==> src/rtl/cpu_ctrl_pkg.sv <==
// EX-stage control encodings shared by the ALU, the result mux and the HI/LO writer.
package cpu_ctrl_pkg;

   localparam logic [3:0] SIG_AND   = 4'b0000;
   localparam logic [3:0] SIG_OR    = 4'b0001;
   localparam logic [3:0] SIG_ADD   = 4'b0010;
   localparam logic [3:0] SIG_SRL   = 4'b0011;
   localparam logic [3:0] SIG_SUB   = 4'b0110;
   localparam logic [3:0] SIG_SLT   = 4'b0111;
   localparam logic [3:0] SIG_MFLO  = 4'b1000;
   localparam logic [3:0] SIG_MFHI  = 4'b1001;
   localparam logic [3:0] SIG_MULTU = 4'b1010;

   typedef enum logic {
      IDLE = 1'b0,
      RUN  = 1'b1
   } mult_state_e;

endpackage

==> src/rtl/multu_hilo_hilo_reg.sv <==
// Architectural HI/LO register pair; loads both halves together on a write strobe.
module hilo_reg #(
   parameter int WIDTH = 32
) (
   input  logic             clk,
   input  logic             rst_n,
   input  logic             we_i,
   input  logic [WIDTH-1:0] hi_i,
   input  logic [WIDTH-1:0] lo_i,
   output logic [WIDTH-1:0] hi_o,
   output logic [WIDTH-1:0] lo_o
);

   logic [WIDTH-1:0] hi_q;
   logic [WIDTH-1:0] lo_q;

   // Both halves always move together so HI/LO is never seen half-written.
   always_ff @(posedge clk) begin
      if (!rst_n) begin
         hi_q <= {WIDTH{1'b0}};
         lo_q <= {WIDTH{1'b0}};
      end else if (we_i) begin
         hi_q <= hi_i;
         lo_q <= lo_i;
      end else begin
         hi_q <= hi_q;
         lo_q <= lo_q;
      end
   end

   assign hi_o = hi_q;
   assign lo_o = lo_q;

endmodule

==> src/rtl/multu_hilo.sv <==
// Iterative 32-step shift-add MULTU unit writing the HI/LO pair, with a stall
// request that holds HI/LO readers and a new MULTU while a multiply is in flight.
module multu_hilo
   import cpu_ctrl_pkg::*;
#(
   parameter int WIDTH = 32,
   parameter int CNT_W = 6
) (
   input  logic             clk,
   input  logic             rst_n,
   input  logic             en,
   input  logic [3:0]       Signal,
   input  logic [WIDTH-1:0] dataA,
   input  logic [WIDTH-1:0] dataB,
   output logic [WIDTH-1:0] HiOut,
   output logic [WIDTH-1:0] LoOut,
   output logic             busy,
   output logic             done,
   output logic             stall
);

   mult_state_e        state_q;
   logic [WIDTH-1:0]   mcand_q;
   logic [2*WIDTH-1:0] prod_q;
   logic [CNT_W-1:0]   cnt_q;
   logic               busy_q;
   logic               done_q;

   logic [WIDTH:0]     sum_d;
   logic [2*WIDTH-1:0] prod_d;
   logic               accept_d;
   logic               last_d;
   logic               hilo_op_d;

   // One shift-add step; the extra sum bit keeps the carry out of the upper half.
   always_comb begin
      sum_d     = {1'b0, prod_q[2*WIDTH-1:WIDTH]} +
                  (prod_q[0] ? {1'b0, mcand_q} : {(WIDTH+1){1'b0}});
      prod_d    = {sum_d, prod_q[WIDTH-1:1]};
      accept_d  = (state_q == IDLE) && en && (Signal == SIG_MULTU);
      last_d    = (state_q == RUN) && (cnt_q == CNT_W'(WIDTH-1));
      case (Signal)
         SIG_MFHI, SIG_MFLO, SIG_MULTU: hilo_op_d = 1'b1;
         default:                       hilo_op_d = 1'b0;
      endcase
   end

   // Control FSM and multiplier datapath registers.
   always_ff @(posedge clk) begin
      if (!rst_n) begin
         state_q <= IDLE;
         mcand_q <= {WIDTH{1'b0}};
         prod_q  <= {(2*WIDTH){1'b0}};
         cnt_q   <= {CNT_W{1'b0}};
         busy_q  <= 1'b0;
         done_q  <= 1'b0;
      end else begin
         done_q <= last_d;
         case (state_q)
            IDLE: begin
               if (accept_d) begin
                  mcand_q <= dataA;
                  prod_q  <= {{WIDTH{1'b0}}, dataB};
                  cnt_q   <= {CNT_W{1'b0}};
                  state_q <= RUN;
                  busy_q  <= 1'b1;
               end else begin
                  busy_q  <= 1'b0;
               end
            end
            RUN: begin
               prod_q <= prod_d;
               cnt_q  <= cnt_q + CNT_W'(1);
               if (last_d) begin
                  state_q <= IDLE;
                  busy_q  <= 1'b0;
               end else begin
                  busy_q  <= 1'b1;
               end
            end
            default: begin
               state_q <= IDLE;
               busy_q  <= 1'b0;
            end
         endcase
      end
   end

   // The final step's product goes straight into HI/LO, not via prod_q.
   hilo_reg #(.WIDTH(WIDTH)) u_hilo (
      .clk   (clk),
      .rst_n (rst_n),
      .we_i  (last_d),
      .hi_i  (prod_d[2*WIDTH-1:WIDTH]),
      .lo_i  (prod_d[WIDTH-1:0]),
      .hi_o  (HiOut),
      .lo_o  (LoOut)
   );

   assign busy  = busy_q;
   assign done  = done_q;
   assign stall = en && busy_q && hilo_op_d;

endmodule

==> config.mk <==
export PLATFORM = ihp-sg13g2
export DESIGN_NAME = multu_hilo
export DESIGN_NICKNAME = d
export VERILOG_FILES = /design/src/rtl/cpu_ctrl_pkg.sv /design/src/rtl/multu_hilo_hilo_reg.sv /design/src/rtl/multu_hilo.sv
export SDC_FILE = /design/constraint.sdc
export NUM_CORES = 1
export LEC_CHECK = 0
export ABC_AREA = 1
export BUFFER_PORTS_ARGS = -buffer_cell sg13g2_buf_2
export CORE_MARGIN = 20
export CORE_UTILIZATION = 45
export DETAILED_ROUTE_END_ITERATION = 12
export PLACE_DENSITY = 0.69
export SLEW_MARGIN = 40
export SYNTH_ARGS = -nofsm -noshare
export SYNTH_HDL_FRONTEND = slang
export SYNTH_SLANG_ARGS = --single-unit
==> constraint.sdc <==
create_clock -name clk -period 2.47 [get_ports clk]
set_input_delay 0.1235 -clock clk [delete_from_list [all_inputs] [get_ports clk]]
set_output_delay 0.1235 -clock clk [all_outputs]
set_load 0.1 [all_outputs]
# ---- Word level (Yosys, flattened, before mapping)
# Cells that the tools add are included.
dict set report totals {
  ff_bits 168
  latch_bits 0
  mem_bits_rw 0
  rom_bits 0
  out_inout_bits 67
  wordCells 31
  mem_count 0
}
dict set report op_classes {
  add_sub_neg 2
  n_mul 0
  n_div 0
  magnitude_cmp 0
  n_eq_ne 5
  shift 0
  n_mux 9
  bitwise_logic 1
  reduce_logical 7
}
# operator count
set ops {}
lappend ops {{$pmux 64 s2} 1}
lappend ops {{$mux 64} 1}
lappend ops {{$add 32x32->33} 1}
lappend ops {{$mux 32} 1}
lappend ops {{$eq 4x4->1 const B} 3}
lappend ops {{$pmux 6 s2} 1}
lappend ops {{$add 6x1->6 const B} 1}
lappend ops {{$eq 6x5->1 const B} 1}
lappend ops {{$mux 6} 1}
lappend ops {{$logic_and 1x1->1} 5}
lappend ops {{$mux 1} 3}
lappend ops {{$reduce_or 3->1} 1}
lappend ops {{$ne 2x2->1 const B} 1}
lappend ops {{$pmux 1 s2} 1}
lappend ops {{$reduce_and 2->1} 1}
lappend ops {{$not 1->1} 1}

# ---- Logic depth before layout (Yosys ltp)
# Gate-level depths: netlist of run 1.
dict set report logic_depth {
  word_depth 5
  ltp_mapped 37
  depth_no_buf 36
}

# ---- Hierarchy
# A second synthesis of run 1 with hierarchy kept.
dict set report unflattened {
  cells_unflattened 1234
  area_unflattened_um2 17972.8
}
# module n_inst cells_per_inst area_each_um2 seq_area_each_um2
set modules_own_cells {}
lappend modules_own_cells {multu_hilo 1 764 10918.5 5094.8}
lappend modules_own_cells {hilo_reg 1 470 7054.4 3135.3}

# ---- Worst setup path before layout of run 1
# Ideal clock, no wire load.
dict set report synth_timing {
  path_type {register to register}
  from {register prod_q[0]}
  to {register prod_q[62]}
  setup_ns 0.120
  arrival_time_ns 2.199
  required_ns 2.350
  path_slack_ns 0.151
  path_stages_with_launch 32
  period_less_slack_ns 2.319
  path_cell_list {dfrbpq_1 buf_8 a21oi_1 o21ai_1 nand2_2 nand2_2 nand2_2 nand2_2 nand3_1 nand2_2 nand2_2 nand2_2 nand2_2 a21oi_2 nand2_2 nand2_2 nand2_2 o21ai_1 nand2_2 nand2_2 nand3_1 nand2_2 nand3_1 nand2_2 nand3_1 nand2_2 nand2_2 nand2_2 nand2_2 nand3_1 nand3_1 a21oi_2}
}
dict set report synth_via {
  elab_chain_cells 3
}
# element line
set synth_rtl {}
lappend synth_rtl {{start: declaration} multu_hilo.sv:24} ;# logic [2*WIDTH-1:0] prod_q;
lappend synth_rtl {{start signal: assignment} multu_hilo.sv:53} ;# prod_q <= {(2*WIDTH){1'b0}};
lappend synth_rtl {{start signal: assignment} multu_hilo.sv:63} ;# prod_q <= {{WIDTH{1'b0}}, dataB};
lappend synth_rtl {{start signal: assignment} multu_hilo.sv:72} ;# prod_q <= prod_d;
lappend synth_rtl {{$mux 32} multu_hilo.sv:38} ;# (prod_q[0] ? {1'b0, mcand_q} : {(WIDTH+1){1'b0}});
lappend synth_rtl {{$add 32x32->33} multu_hilo.sv:37} ;# sum_d = {1'b0, prod_q[2*WIDTH-1:WIDTH]} +
lappend synth_rtl {{$pmux 64 s2} multu_hilo.sv:59} ;# case (state_q)
# Every way passes these cells.
# A chain may end at the register's enable or synchronous reset.

# ---- Final worst setup path of run 1
dict set report layout_timing {
  from {register prod_q[0]}
  to {register prod_q[60]}
}
# Same word-level chain as after synthesis.

==> metrics.md, run 1 <==
| Metric | Value |
|---|---|
| Gr usage total | `0.0866` |
| CP max-delay cell | `dfrbpq_2` |
| Proportion of layout cells with a drive suffix above 1 | `0.165` |
| Max Clock Skew | `around 0.0070 ns` |
| Most common cell in the netlist | `nand2_1` |
| Fin. Hold Viols | `0` |
| Number of clock sinks | `168` |
| Crit-path most repeated cell | `nand2_2` |
| Reg2reg path depth | `30` |
| Routed Wire Length | `33500 um` |
| Max Slew Vio Count | `0` |
| Critical path depth | `30` |
| CP Launch Type | `flip-flop` |
| Post-route antenna net violation count | `0` |
| Clock slew at reported path FFs | `0.03 ns` |
| Final HPWL DP | `25000 um` |
| RSZ-0062 raised after global routing | `yes` |
| Min-delay worst type | `in -> reg` |
| Detailed-route DRC error count | `0` |
| Die Width | `226 um` |
| Iteration-0 DRC Markers | `454` |
| CTS tree | `done` |
| TritonCTS Buffers | `49` |
| FF-to-FF setup slack | `-0.02 ns` |
| DR pass1 iterations | `5` |
| CP bufs+invs | `0` |
| Fmax | `401 MHz` |
| Vias in the first global route | `8143` |
| Setup TNS | `-0.0227 ns` |
| Post-Synthesis Mean Instance Area | `15.1 sq um` |
| Die Ht | `226 um` |
| WL/cell | `approximately 22 um` |
| Top_reg_cell synth | `dfrbpq_1` |
| Setup CP Type | `reg -> reg` |
| Minimum clock period | `2.49 ns` |
| Gpl congestion | `0.541` |
| Crit path DAT | `2.73 ns` |
| Leading post-synthesis cells by cell area | `dfrbpq_1 53%, nand2_1 8.4%, a21oi_1 7.1%` |
| Delay of the slowest cell on the worst path | `0.21 ns` |
| Unique masters post-synth | `26` |
| Cell taking the most area after synthesis | `dfrbpq_1` |
| Hold slack | `0.0109 ns` |
| Worst r2r src | `prod_q[0]` |
| Yosys reg bits | `168` |
| Port buffer count | `137` |
| CP Launch Point | `prod_q[0]` |
| Max-fanout violation count | `1` |
| First-pass GRT wire length | `52500 um` |
| Synth Instances | `1031` |
| H-tree Lvls | `5` |
| Largest net degree at the start of global routing | `17` |
| Vias | `7984` |
| Rows | `48` |
| Crit. End Element | `flip-flop` |
| Max Root-Sink Buffers | `3` |
| Synthesis Warnings | `1` |
| IO Pins | `between 100 and 150` |
| Post-synthesis sequential area ratio | `0.530` |
| Status | `finished with violations` |
| Family with the most delay on the worst path | `simple AND/OR/NAND/NOR gates` |
| Fillers | `approximately 1800` |
| Final Cycle Share | `1.01` |
| Synthesized area | `between 15000 and 20000 sq um` |
| Ant. Diodes | `0` |
| Gr ovfl total | `0` |
| Power Density | `roughly 320 nW/um^2` |
| Tap cells | `0` |
| Core area | `33600 sq um` |
| Capture point of the critical path | `prod_q[60]` |
| Final Setup Violations | `1` |
| Clock Latency Late Sink | `0.37 ns` |
| Initial core utilization | `0.462` |
| Top-area cell type share of the netlist area | `0.530` |
| Leakage Power | `913 nW` |
| WP data required | `2.71 ns` |
| Clock root buffer | `buf_8` |
| Slew headroom | `0.799` |
| Maximum vdd drop | `11.6 mV` |
| Nets | `1590` |
| Slew at the pin closest to its max-slew limit | `0.505 ns` |
| Failing checks | `max-fanout violations, negative setup slack` |
| Fin worst setup slack | `-0.0227 ns` |
| Most instantiated cells after synthesis | `180 x nand2_1, 168 x dfrbpq_1, 145 x inv_1` |
| Area Overhead vs Synth | `35.6%` |
| RR Endpoint | `prod_q[60]` |
| Max-cap violations | `0` |
| Vias per cell | `about 5.2` |
| Die area | `roughly 51000 sq um` |
| Initial antenna violation count | `0` |
| Crit Path Max Fanout | `7` |
layout by cell type, fill, tap and decap left out, types with 45 or more instances in the layout:
cell,synthesis,final
o21ai_1,120,120
buf_1,47,117
nand2_2,32,47
dlygate4sd3_1,0,66
nand2_1,180,165
tiehi,1,168
buf_2,0,143
nor2_1,45,45
inv_1,145,153
dfrbpq_1,168,166
a21oi_1,122,121
metal layers:
metal   global-route usage  routed length [um]  vias up
Metal5                   0                   0        -
Metal1                   -                   -     4288
Metal4            0.000945                 857        0
Metal2               0.223               18200     3531
Metal3               0.133               14400      165
what timing repair did:
action | CTS | global route
endpoints found under the setup margin | 16 | 22
gates resized for setup | 4 | 17
hold endpoints to repair | 62 | 0
setup buffers | 31 | 12
hold buffers | 66 | 0
pin swaps | 3 | 13
worst min path at each step:
stage	from	end	slack, ns	depth (start not counted)
2_1_floorplan	dataA[0]	mcand_q[0]	0.22	2
3_3_place_gp	u_hilo.lo_o[20]	u_hilo.lo_o[20]	0.29	2
3_5_place_dp	u_hilo.lo_o[17]	u_hilo.lo_o[17]	0.29	2
4_1_cts	dataA[30]	mcand_q[30]	0.009	3
5_1_grt	dataA[30]	mcand_q[30]	0.02	3
6_report	dataA[30]	mcand_q[30]	0.01	3
report_power, final:
part	switching (W)	total (W)	internal [W]
combinational	0.000119	0.000224	0.000105
clock	0.000904	0.00283	0.00193
sequential	0.00000793	0.00372	0.00371
total	0.00103	0.00677	0.00574
state kept, by name (all words and copies together), names as in the netlist:
signal / count
u_hilo.hi_o: 32
cnt_q: 6
u_hilo.lo_o: 32
busy: 1
mcand_q: 32
prod_q: 64
done: 1
worst register-to-register path, delay by kind of cell, from the launching register on:
family	cells	stage delay (ns)
and+or+nand+nor	26	1.68
AOI/OAI and AO/OA	4	0.46
DFF	1	0.21
final cells by class:
type | instances | area (sq um) | area share
clock buffer | 49 | 1500 | 0.0714
timing repair buffer | 326 | 3220 | 0.153
sequential | 168 | 8230 | 0.391
clock inverter | 8 | 43.5 | 0.00207
inverter | 147 | 807 | 0.0383
tie | 168 | 1220 | 0.0579
multi-input combinational | 659 | 6020 | 0.286
kinds of logic after synthesis:
group | Yosys count | synth area share
other | 1 | 0.000467
xor gates and xnor gates | 25 | 0.0234
and+or+nand+nor | 352 | 0.187
DFF | 168 | 0.530
AOI/OAI and AO/OA | 282 | 0.173
buffers and inverters | 203 | 0.0859
stage by stage:
stage	utilization	total power (W)	instance area (sq um)	setup WS (ns)	std cells
6_report	0.626	0.00677	21100	-0.0227	1525
5_1_grt	0.626	0.00695	21100	-0.218	1525
4_1_cts	0.624	0.00680	21000	0.00539	1523
3_5_place_dp	0.539	0.00390	18100	-0.0994	1369
3_3_place_gp	0.539	0.00390	18100	-0.0142	1369
2_1_floorplan	-	0.00383	16700	0.151	1198
Note: power is estimated with default switching activity, not from simulation.
==> run 2, diff against run 1 <==
--- a/config.mk
+++ b/config.mk
@@ -8,9 +8,9 @@
 export ABC_AREA = 1
 export BUFFER_PORTS_ARGS = -buffer_cell sg13g2_buf_2
 export CORE_MARGIN = 20
-export CORE_UTILIZATION = 45
+export CORE_UTILIZATION = 47
 export DETAILED_ROUTE_END_ITERATION = 12
-export PLACE_DENSITY = 0.69
+export PLACE_DENSITY = 0.72
 export SLEW_MARGIN = 40
 export SYNTH_ARGS = -nofsm -noshare
 export SYNTH_HDL_FRONTEND = slang
==> metrics.md, run 2 (synthesized netlist as in run 1, its figures left out) <==
| Metric | Value |
|---|---|
| Status | `finished with violations` |
| Failing checks | `max-fanout violations, negative setup slack` |
| Max-fanout violation count | `1 (unchanged)` |
| Detailed-route DRC error count | `0 (unchanged)` |
| Sequential Power Share | `0.548 (about the same)` |
| Gr ovfl total | `0 (unchanged)` |
| Final Cycle Share | `1.13 (+0.124)` |
| Fillers | `1574 (-10%)` |
| Fmax | `357 MHz (-11%)` |
| Die Width | `222 um (-1.8%)` |
| Fin worst setup slack | `-0.328 ns (-0.305 ns)` |
| Proportion of layout cells with a drive suffix above 1 | `0.169 (+0.00461)` |
| Final HPWL DP | `25100 um (+0.56%)` |
| Largest net degree at the start of global routing | `17 (unchanged)` |
| Vias in the first global route | `8792 (+8.0%)` |
| Final Setup Violations | `22 (+21)` |
| Wire length on Metal2 | `19500 um (+6.9%)` |
| Clock Latency Late Sink | `0.38 ns (about the same)` |
| CP bufs+invs | `3 (+3)` |
| Crit Path Max Fanout | `8 (+1)` |
| Initial antenna violation count | `0 (unchanged)` |
| Max-cap violations | `0 (unchanged)` |
| Min-delay worst type | `in -> reg` |
| Crit path DAT | `3.05 ns (+0.32 ns)` |
| Clock root buffer | `buf_8` |
| Vias | `8368 (+4.8%)` |
| H-tree Lvls | `5 (unchanged)` |
| Clock power frac | `0.419 (about the same)` |
| Gpl congestion | `0.545 (+0.68%)` |
| Family with the most delay on the worst path | `simple AND/OR/NAND/NOR gates` |
| Internal power | `0.00574 W (about the same)` |
| Tap cells | `0 (unchanged)` |
| Post-route antenna net violation count | `0 (unchanged)` |
| Power Density | `315 nW/um^2 (-2.2%)` |
| DR pass1 iterations | `4 (-1)` |
| Max Clock Skew | `0.0128 ns (+0.00587 ns)` |
| Slew headroom | `0.887 (+0.0886)` |
| Die Ht | `222 um (-1.8%)` |
| Slew at the pin closest to its max-slew limit | `0.283 ns (-0.222 ns)` |
| Vias per cell | `5.30 (+1.3%)` |
| WL/cell | `22.6 um (+3.1%)` |
| RR Endpoint | `prod_q[60]` |
| Post-Route Utilization | `0.668 (+0.0419)` |
| Reg2reg path depth | `30 (unchanged)` |
| Initial core utilization | `0.482 (+0.0198)` |
| Core area | `32200 sq um (-4.1%)` |
| CP Launch Point | `prod_q[0]` |
| Logic gate share of total power | `0.033 (about the same)` |
| Capture point of the critical path | `prod_q[60]` |
| Metal4 WL post-DR | `1660 um (+93%)` |
| Max reg flops | `64 (unchanged)` |
| Port buffer count | `137 (unchanged)` |
| TritonCTS Buffers | `49 (unchanged)` |
| WL Metal3 | `14500 um (+1.1%)` |
| Reg with most FFs | `prod_q` |
| WP data required | `2.72 ns (about the same)` |
| CP Launch Type | `flip-flop` |
| Maximum vdd drop | `6.46 mV (-44%)` |
| Hold slack | `0.0686 ns (+0.0577 ns)` |
| Critical path depth | `30 (unchanged)` |
| Routed Wire Length | `35700 um (+6.6%)` |
| Number of clock sinks | `168 (unchanged)` |
| Commonest cells after routing, fill and taps aside | `168 x tiehi, 168 x buf_1, 167 x dfrbpq_1` |
| Gr usage total | `0.0997 (+0.0130)` |
| Delay of the slowest cell on the worst path | `0.23 ns (+0.02 ns)` |
| Iteration-0 DRC Markers | `425 (-6.4%)` |
| Rows | `47 (-2.1%)` |
| FF-to-FF setup slack | `-0.33 ns (-0.31 ns)` |
| IO Pins | `138 (unchanged)` |
| Hold Crit Start | `rst_n` |
| Area Overhead vs Synth | `38.7%` |
| Worst r2r src | `prod_q[0]` |
| Ant. Diodes | `0 (unchanged)` |
| Clock slew at reported path FFs | `0.03 ns (about the same)` |
| Max Root-Sink Buffers | `3 (unchanged)` |
| Sw Share | `0.153 (+0.000882)` |
| CTS tree | `done` |
| Setup CP Type | `reg -> reg` |
| Fin. Hold Viols | `0 (unchanged)` |
| Minimum clock period | `2.80 ns (+0.305 ns)` |
| Max Slew Vio Count | `0 (unchanged)` |
| Leakage Power | `811 nW (-11%)` |
| Crit-path most repeated cell | `nand2_2` |
| First-pass GRT wire length | `57000 um (+8.5%)` |
| Nets | `1643 (+3.3%)` |
| Die area | `49200 sq um (-3.5%)` |
| Crit. End Element | `flip-flop` |
| P_sw | `0.00104 W (+0.68%)` |
| RSZ-0062 raised after global routing | `yes` |
| CP max-delay cell | `dfrbpq_2` |
==> run 2: cell types whose count changed in the layout (fill, tap and decap cells not counted), moves of 3 or more <==
cell,previous run,this run
a21oi_1,121,113
nor2b_2,1,4
buf_1,117,168
nand2_1,165,160
nand2_2,47,52
a21oi_2,5,13
nor2b_1,23,20
==> run 2: how the worst min path moves through the flow <==
stage | slack, ns | cells past startpoint | endpoint
final | 0.07 | 3 | prod_q[40]
after global routing | 0.06 | 3 | prod_q[40]
after CTS | 0.04 | 3 | prod_q[40]
after detailed placement | 0.29 | 2 | u_hilo.lo_o[18]
after global placement | 0.29 | 2 | u_hilo.lo_o[26]
after floorplan | 0.22 | 2 | mcand_q[0]
==> run 2: area by class of cell <==
cell class / instances / area, sq um / share of cell area
multi-input cells: 659 / 6090 / 0.283
flip-flops and latches: 168 / 8230 / 0.382
repair buffers: 379 / 3640 / 0.169
clock inverters: 8 / 43.5 / 0.00202
inverters: 147 / 807 / 0.0375
clock buffers: 49 / 1500 / 0.0698
tie cells: 168 / 1220 / 0.0566
==> run 2: what timing repair did <==
item,in CTS,in global routing
hold buffers,67,0
gates resized for setup,4,38
setup buffers,112,21
endpoints found under the hold margin,64,0
endpoints found under the setup margin,18,39
pin swaps,9,21
==> run 2: worst min-delay path: stages <==
cell	delay, ns
buf_2	0.11
inv_2	0.12
a21oi_1	0.05
==> run 2: power groups by stage <==
| stage | Clock (W) | Combinational (W) | Sequential, W |
|---|---|---|---|
| 2_1_floorplan | 0 | 0.0000860 | 0.00375 |
| 3_3_place_gp | 0 | 0.000148 | 0.00375 |
| 3_5_place_dp | 0 | 0.000150 | 0.00375 |
| 4_1_cts | 0.00286 | 0.000216 | 0.00372 |
| 5_1_grt | 0.00299 | 0.000249 | 0.00371 |
| 6_report | 0.00284 | 0.000225 | 0.00372 |
==> run 2: routing by layer <==
layer,part of all wire,vias to the layer above,track usage
Metal1,-,4397,-
Metal2,0.55,3717,0.256
Metal3,0.41,254,0.147
Metal4,0.046,0,0.00885
Metal5,0,-,0
==> run 2: per-stage QoR <==
| stage | total power (W) | setup slack [ns] | std cells | instance area (sq um) | setup TNS [ns] |
|---|---|---|---|---|---|
| after floorplan | 0.00383 | 0.151 | 1198 | 16700 | 0 |
| final | 0.00678 | -0.328 | 1578 | 21500 | -4.53 |
| after detailed placement | 0.00390 | -0.166 | 1364 | 18100 | -1.57 |
| after CTS | 0.00679 | -0.0457 | 1600 | 21500 | -0.212 |
| after global placement | 0.00390 | -0.0180 | 1364 | 18100 | -0.0454 |
| after global routing | 0.00696 | -0.516 | 1578 | 21500 | -9.20 |
==> run 3, diff against run 2 <==
--- a/config.mk
+++ b/config.mk
@@ -7,10 +7,11 @@
 export LEC_CHECK = 0
 export ABC_AREA = 1
 export BUFFER_PORTS_ARGS = -buffer_cell sg13g2_buf_2
+export CORE_ASPECT_RATIO = 2
 export CORE_MARGIN = 20
 export CORE_UTILIZATION = 47
 export DETAILED_ROUTE_END_ITERATION = 12
-export PLACE_DENSITY = 0.72
+export PLACE_DENSITY = 0.75
 export SLEW_MARGIN = 40
 export SYNTH_ARGS = -nofsm -noshare
 export SYNTH_HDL_FRONTEND = slang
==> metrics.md, run 3 (synthesized netlist as in run 1, its figures left out) <==
| Metric | Value |
|---|---|
| Die Width | `169 um (-24%)` |
| Logic gate share of total power | `0.033 (about the same)` |
| Port buffer count | `137 (unchanged)` |
| Post-Route Utilization | `0.667 (-0.00113)` |
| Design area | `21700 sq um (+0.52%)` |
| Routed Wire Length | `36400 um (+2.0%)` |
| Min-delay worst type | `in -> reg` |
| Power Density | `313 nW/um^2 (-0.57%)` |
| Die Ht | `297 um (+34%)` |
| Clock slew at reported path FFs | `0.03 ns (about the same)` |
| Commonest cells after routing, fill and taps aside | `177 x buf_1, 168 x tiehi, 166 x dfrbpq_1` |
| Fin worst setup slack | `-0.339 ns (-0.0111 ns)` |
| Final Setup Violations | `24 (+9.1%)` |
| Max-fanout violation count | `1 (unchanged)` |
| WL/cell | `22.8 um (+0.98%)` |
| RSZ-0062 raised after global routing | `yes` |
| Fin. Hold Viols | `0 (unchanged)` |
| Cell Area, Placed | `18200 sq um (+0.49%)` |
| Internal power | `0.00574 W (about the same)` |
| Initial antenna violation count | `0 (unchanged)` |
| Setup CP Type | `reg -> reg` |
| CP max-delay cell | `dfrbpq_2` |
| Rows | `67 (+43%)` |
| Tap cells | `0 (unchanged)` |
| Gpl congestion | `0.549 (+0.70%)` |
| Largest net degree at the start of global routing | `17 (unchanged)` |
| Gr usage total | `0.101 (+0.00152)` |
| Crit path DAT | `3.05 ns (about the same)` |
| Number of clock sinks | `168 (unchanged)` |
| Ant. Diodes | `0 (unchanged)` |
| TritonCTS Buffers | `49 (unchanged)` |
| Max Slew Vio Count | `0 (unchanged)` |
| Max Clock Skew | `0.0111 ns (-0.00170 ns)` |
| DR pass1 iterations | `4 (unchanged)` |
| Clock power frac | `0.418 (about the same)` |
| Failing checks | `max-fanout violations, negative setup slack` |
| CP Launch Type | `flip-flop` |
| Delay of the slowest cell on the worst path | `0.21 ns (-0.02 ns)` |
| Setup WS pre-CTS | `-0.108 ns (+0.0581 ns)` |
| Sequential Power Share | `0.548 (about the same)` |
| FF-to-FF setup slack | `-0.34 ns (about the same)` |
| Post-route antenna net violation count | `0 (unchanged)` |
| Hold slack | `0.0226 ns (-0.0460 ns)` |
| Minimum clock period | `2.81 ns (+0.0111 ns)` |
| Commonest non-fill, non-tap cell in the layout | `buf_1` |
| Max Root-Sink Buffers | `3 (unchanged)` |
| WP data required | `2.71 ns (about the same)` |
| Crit. End Element | `flip-flop` |
| IO Pins | `138 (unchanged)` |
| Maximum vdd drop | `9.53 mV (+47%)` |
| Slew at the pin closest to its max-slew limit | `0.341 ns (+0.0581 ns)` |
| Nets | `1659 (+0.97%)` |
| Reg with most FFs | `prod_q` |
| H-tree Lvls | `5 (unchanged)` |
| Clock root buffer | `buf_8` |
| Iteration-0 DRC Markers | `472 (+11%)` |
| Leakage Power | `815 nW (+0.50%)` |
| Final Cycle Share | `1.14 (+0.00450)` |
| Proportion of layout cells with a drive suffix above 1 | `0.169 (+0.000184)` |
| Final HPWL DP | `25400 um (+1.0%)` |
| Fmax | `356 MHz (-0.40%)` |
| Vias | `8552 (+2.2%)` |
| Slew headroom | `0.864 (-0.0232)` |
| Crit Path Max Fanout | `5 (-3)` |
| Max reg flops | `64 (unchanged)` |
| Vias per cell | `5.37 (+1.2%)` |
| Clock Latency Late Sink | `0.38 ns (about the same)` |
| Gr ovfl total | `0 (unchanged)` |
| Core area | `32500 sq um (+0.69%)` |
| Initial core utilization | `0.478 (-0.00331)` |
| Die area | `50100 sq um (+1.8%)` |
| Detailed-route DRC error count | `0 (unchanged)` |
| Area Overhead vs Synth | `39.4%` |
| Max-cap violations | `0 (unchanged)` |
| Sw Share | `0.153 (-0.000439)` |
| Fillers | `1607 (+2.1%)` |
| First-pass GRT wire length | `57900 um (+1.7%)` |
| Vias in the first global route | `8678 (-1.3%)` |
| P_sw | `0.00103 W (-0.34%)` |
| Status | `finished with violations` |
| Crit-path most repeated cell | `nand2_2` |
| CTS tree | `done` |
-- run 3: changes by cell type in the layout (fill, tap and decap cells not counted), sizes merged --
cell,before,now
buf,361,377
-- run 3: worst max-delay path, delay by kind of cell, from the launching register on --
kind | cells | cell delay [ns]
flip-flops | 1 | 0.21
XOR/XNOR | 1 | 0.15
AO/OA/AOI/OAI | 5 | 0.60
buffers and inverters | 3 | 0.31
AND/OR/NAND/NOR | 21 | 1.42
-- run 3: final timing paths --
check | startpoint | to | cells after the start
worst max-delay path | prod_q[0] | prod_q[52] | 30
worst min-delay path | dataB[0] | prod_q[0] | 3
worst max register to register | prod_q[0] | prod_q[52] | 30
worst min register to register | u_hilo.lo_o[8] | u_hilo.lo_o[8] | 2
-- run 3: layer usage --
| layer | part of all wire | track usage | wire length (um) |
|---|---|---|---|
| Metal2 | 0.56 | 0.281 | 20400 |
| Metal3 | 0.37 | 0.129 | 13600 |
| Metal4 | 0.067 | 0.0149 | 2420 |
| Metal5 | 0 | 0 | 0 |
-- run 3: layout make-up --
| cell class | count | area, sq um | area share |
|---|---|---|---|
| clock buffers | 49 | 1500 | 0.0695 |
| repair buffers | 395 | 3780 | 0.174 |
| flip-flops and latches | 168 | 8230 | 0.380 |
| inverters | 147 | 807 | 0.0373 |
| tie cells | 168 | 1220 | 0.0563 |
| multi-input cells | 659 | 6070 | 0.280 |
| clock inverters | 8 | 43.5 | 0.00201 |
-- run 3: power groups by stage --
stage	registers [W]	clock network, W	logic [W]
after floorplan	0.00375	0	0.0000860
after global placement	0.00375	0	0.000150
after detailed placement	0.00375	0	0.000151
after CTS	0.00372	0.00287	0.000215
after global routing	0.00372	0.00300	0.000247
final	0.00372	0.00284	0.000225
-- run 3: timing repair --
item	4_1_cts	5_1_grt
setup buffers	124	19
endpoints found under the hold margin	62	0
endpoints found under the setup margin	17	39
resized for setup	12	27
hold buffers	67	0
pin swaps	12	12
-- run 3: per-stage QoR --
| stage | TNS (ns) | cells | power (W) |
|---|---|---|---|
| finish | -5.37 | 1594 | 0.00678 |
| global route | -10.13 | 1594 | 0.00696 |
| CTS | -0.0654 | 1623 | 0.00680 |
| detailed placement | -0.927 | 1375 | 0.00390 |
| global placement | -0.0189 | 1375 | 0.00390 |
| floorplan | 0 | 1198 | 0.00383 |
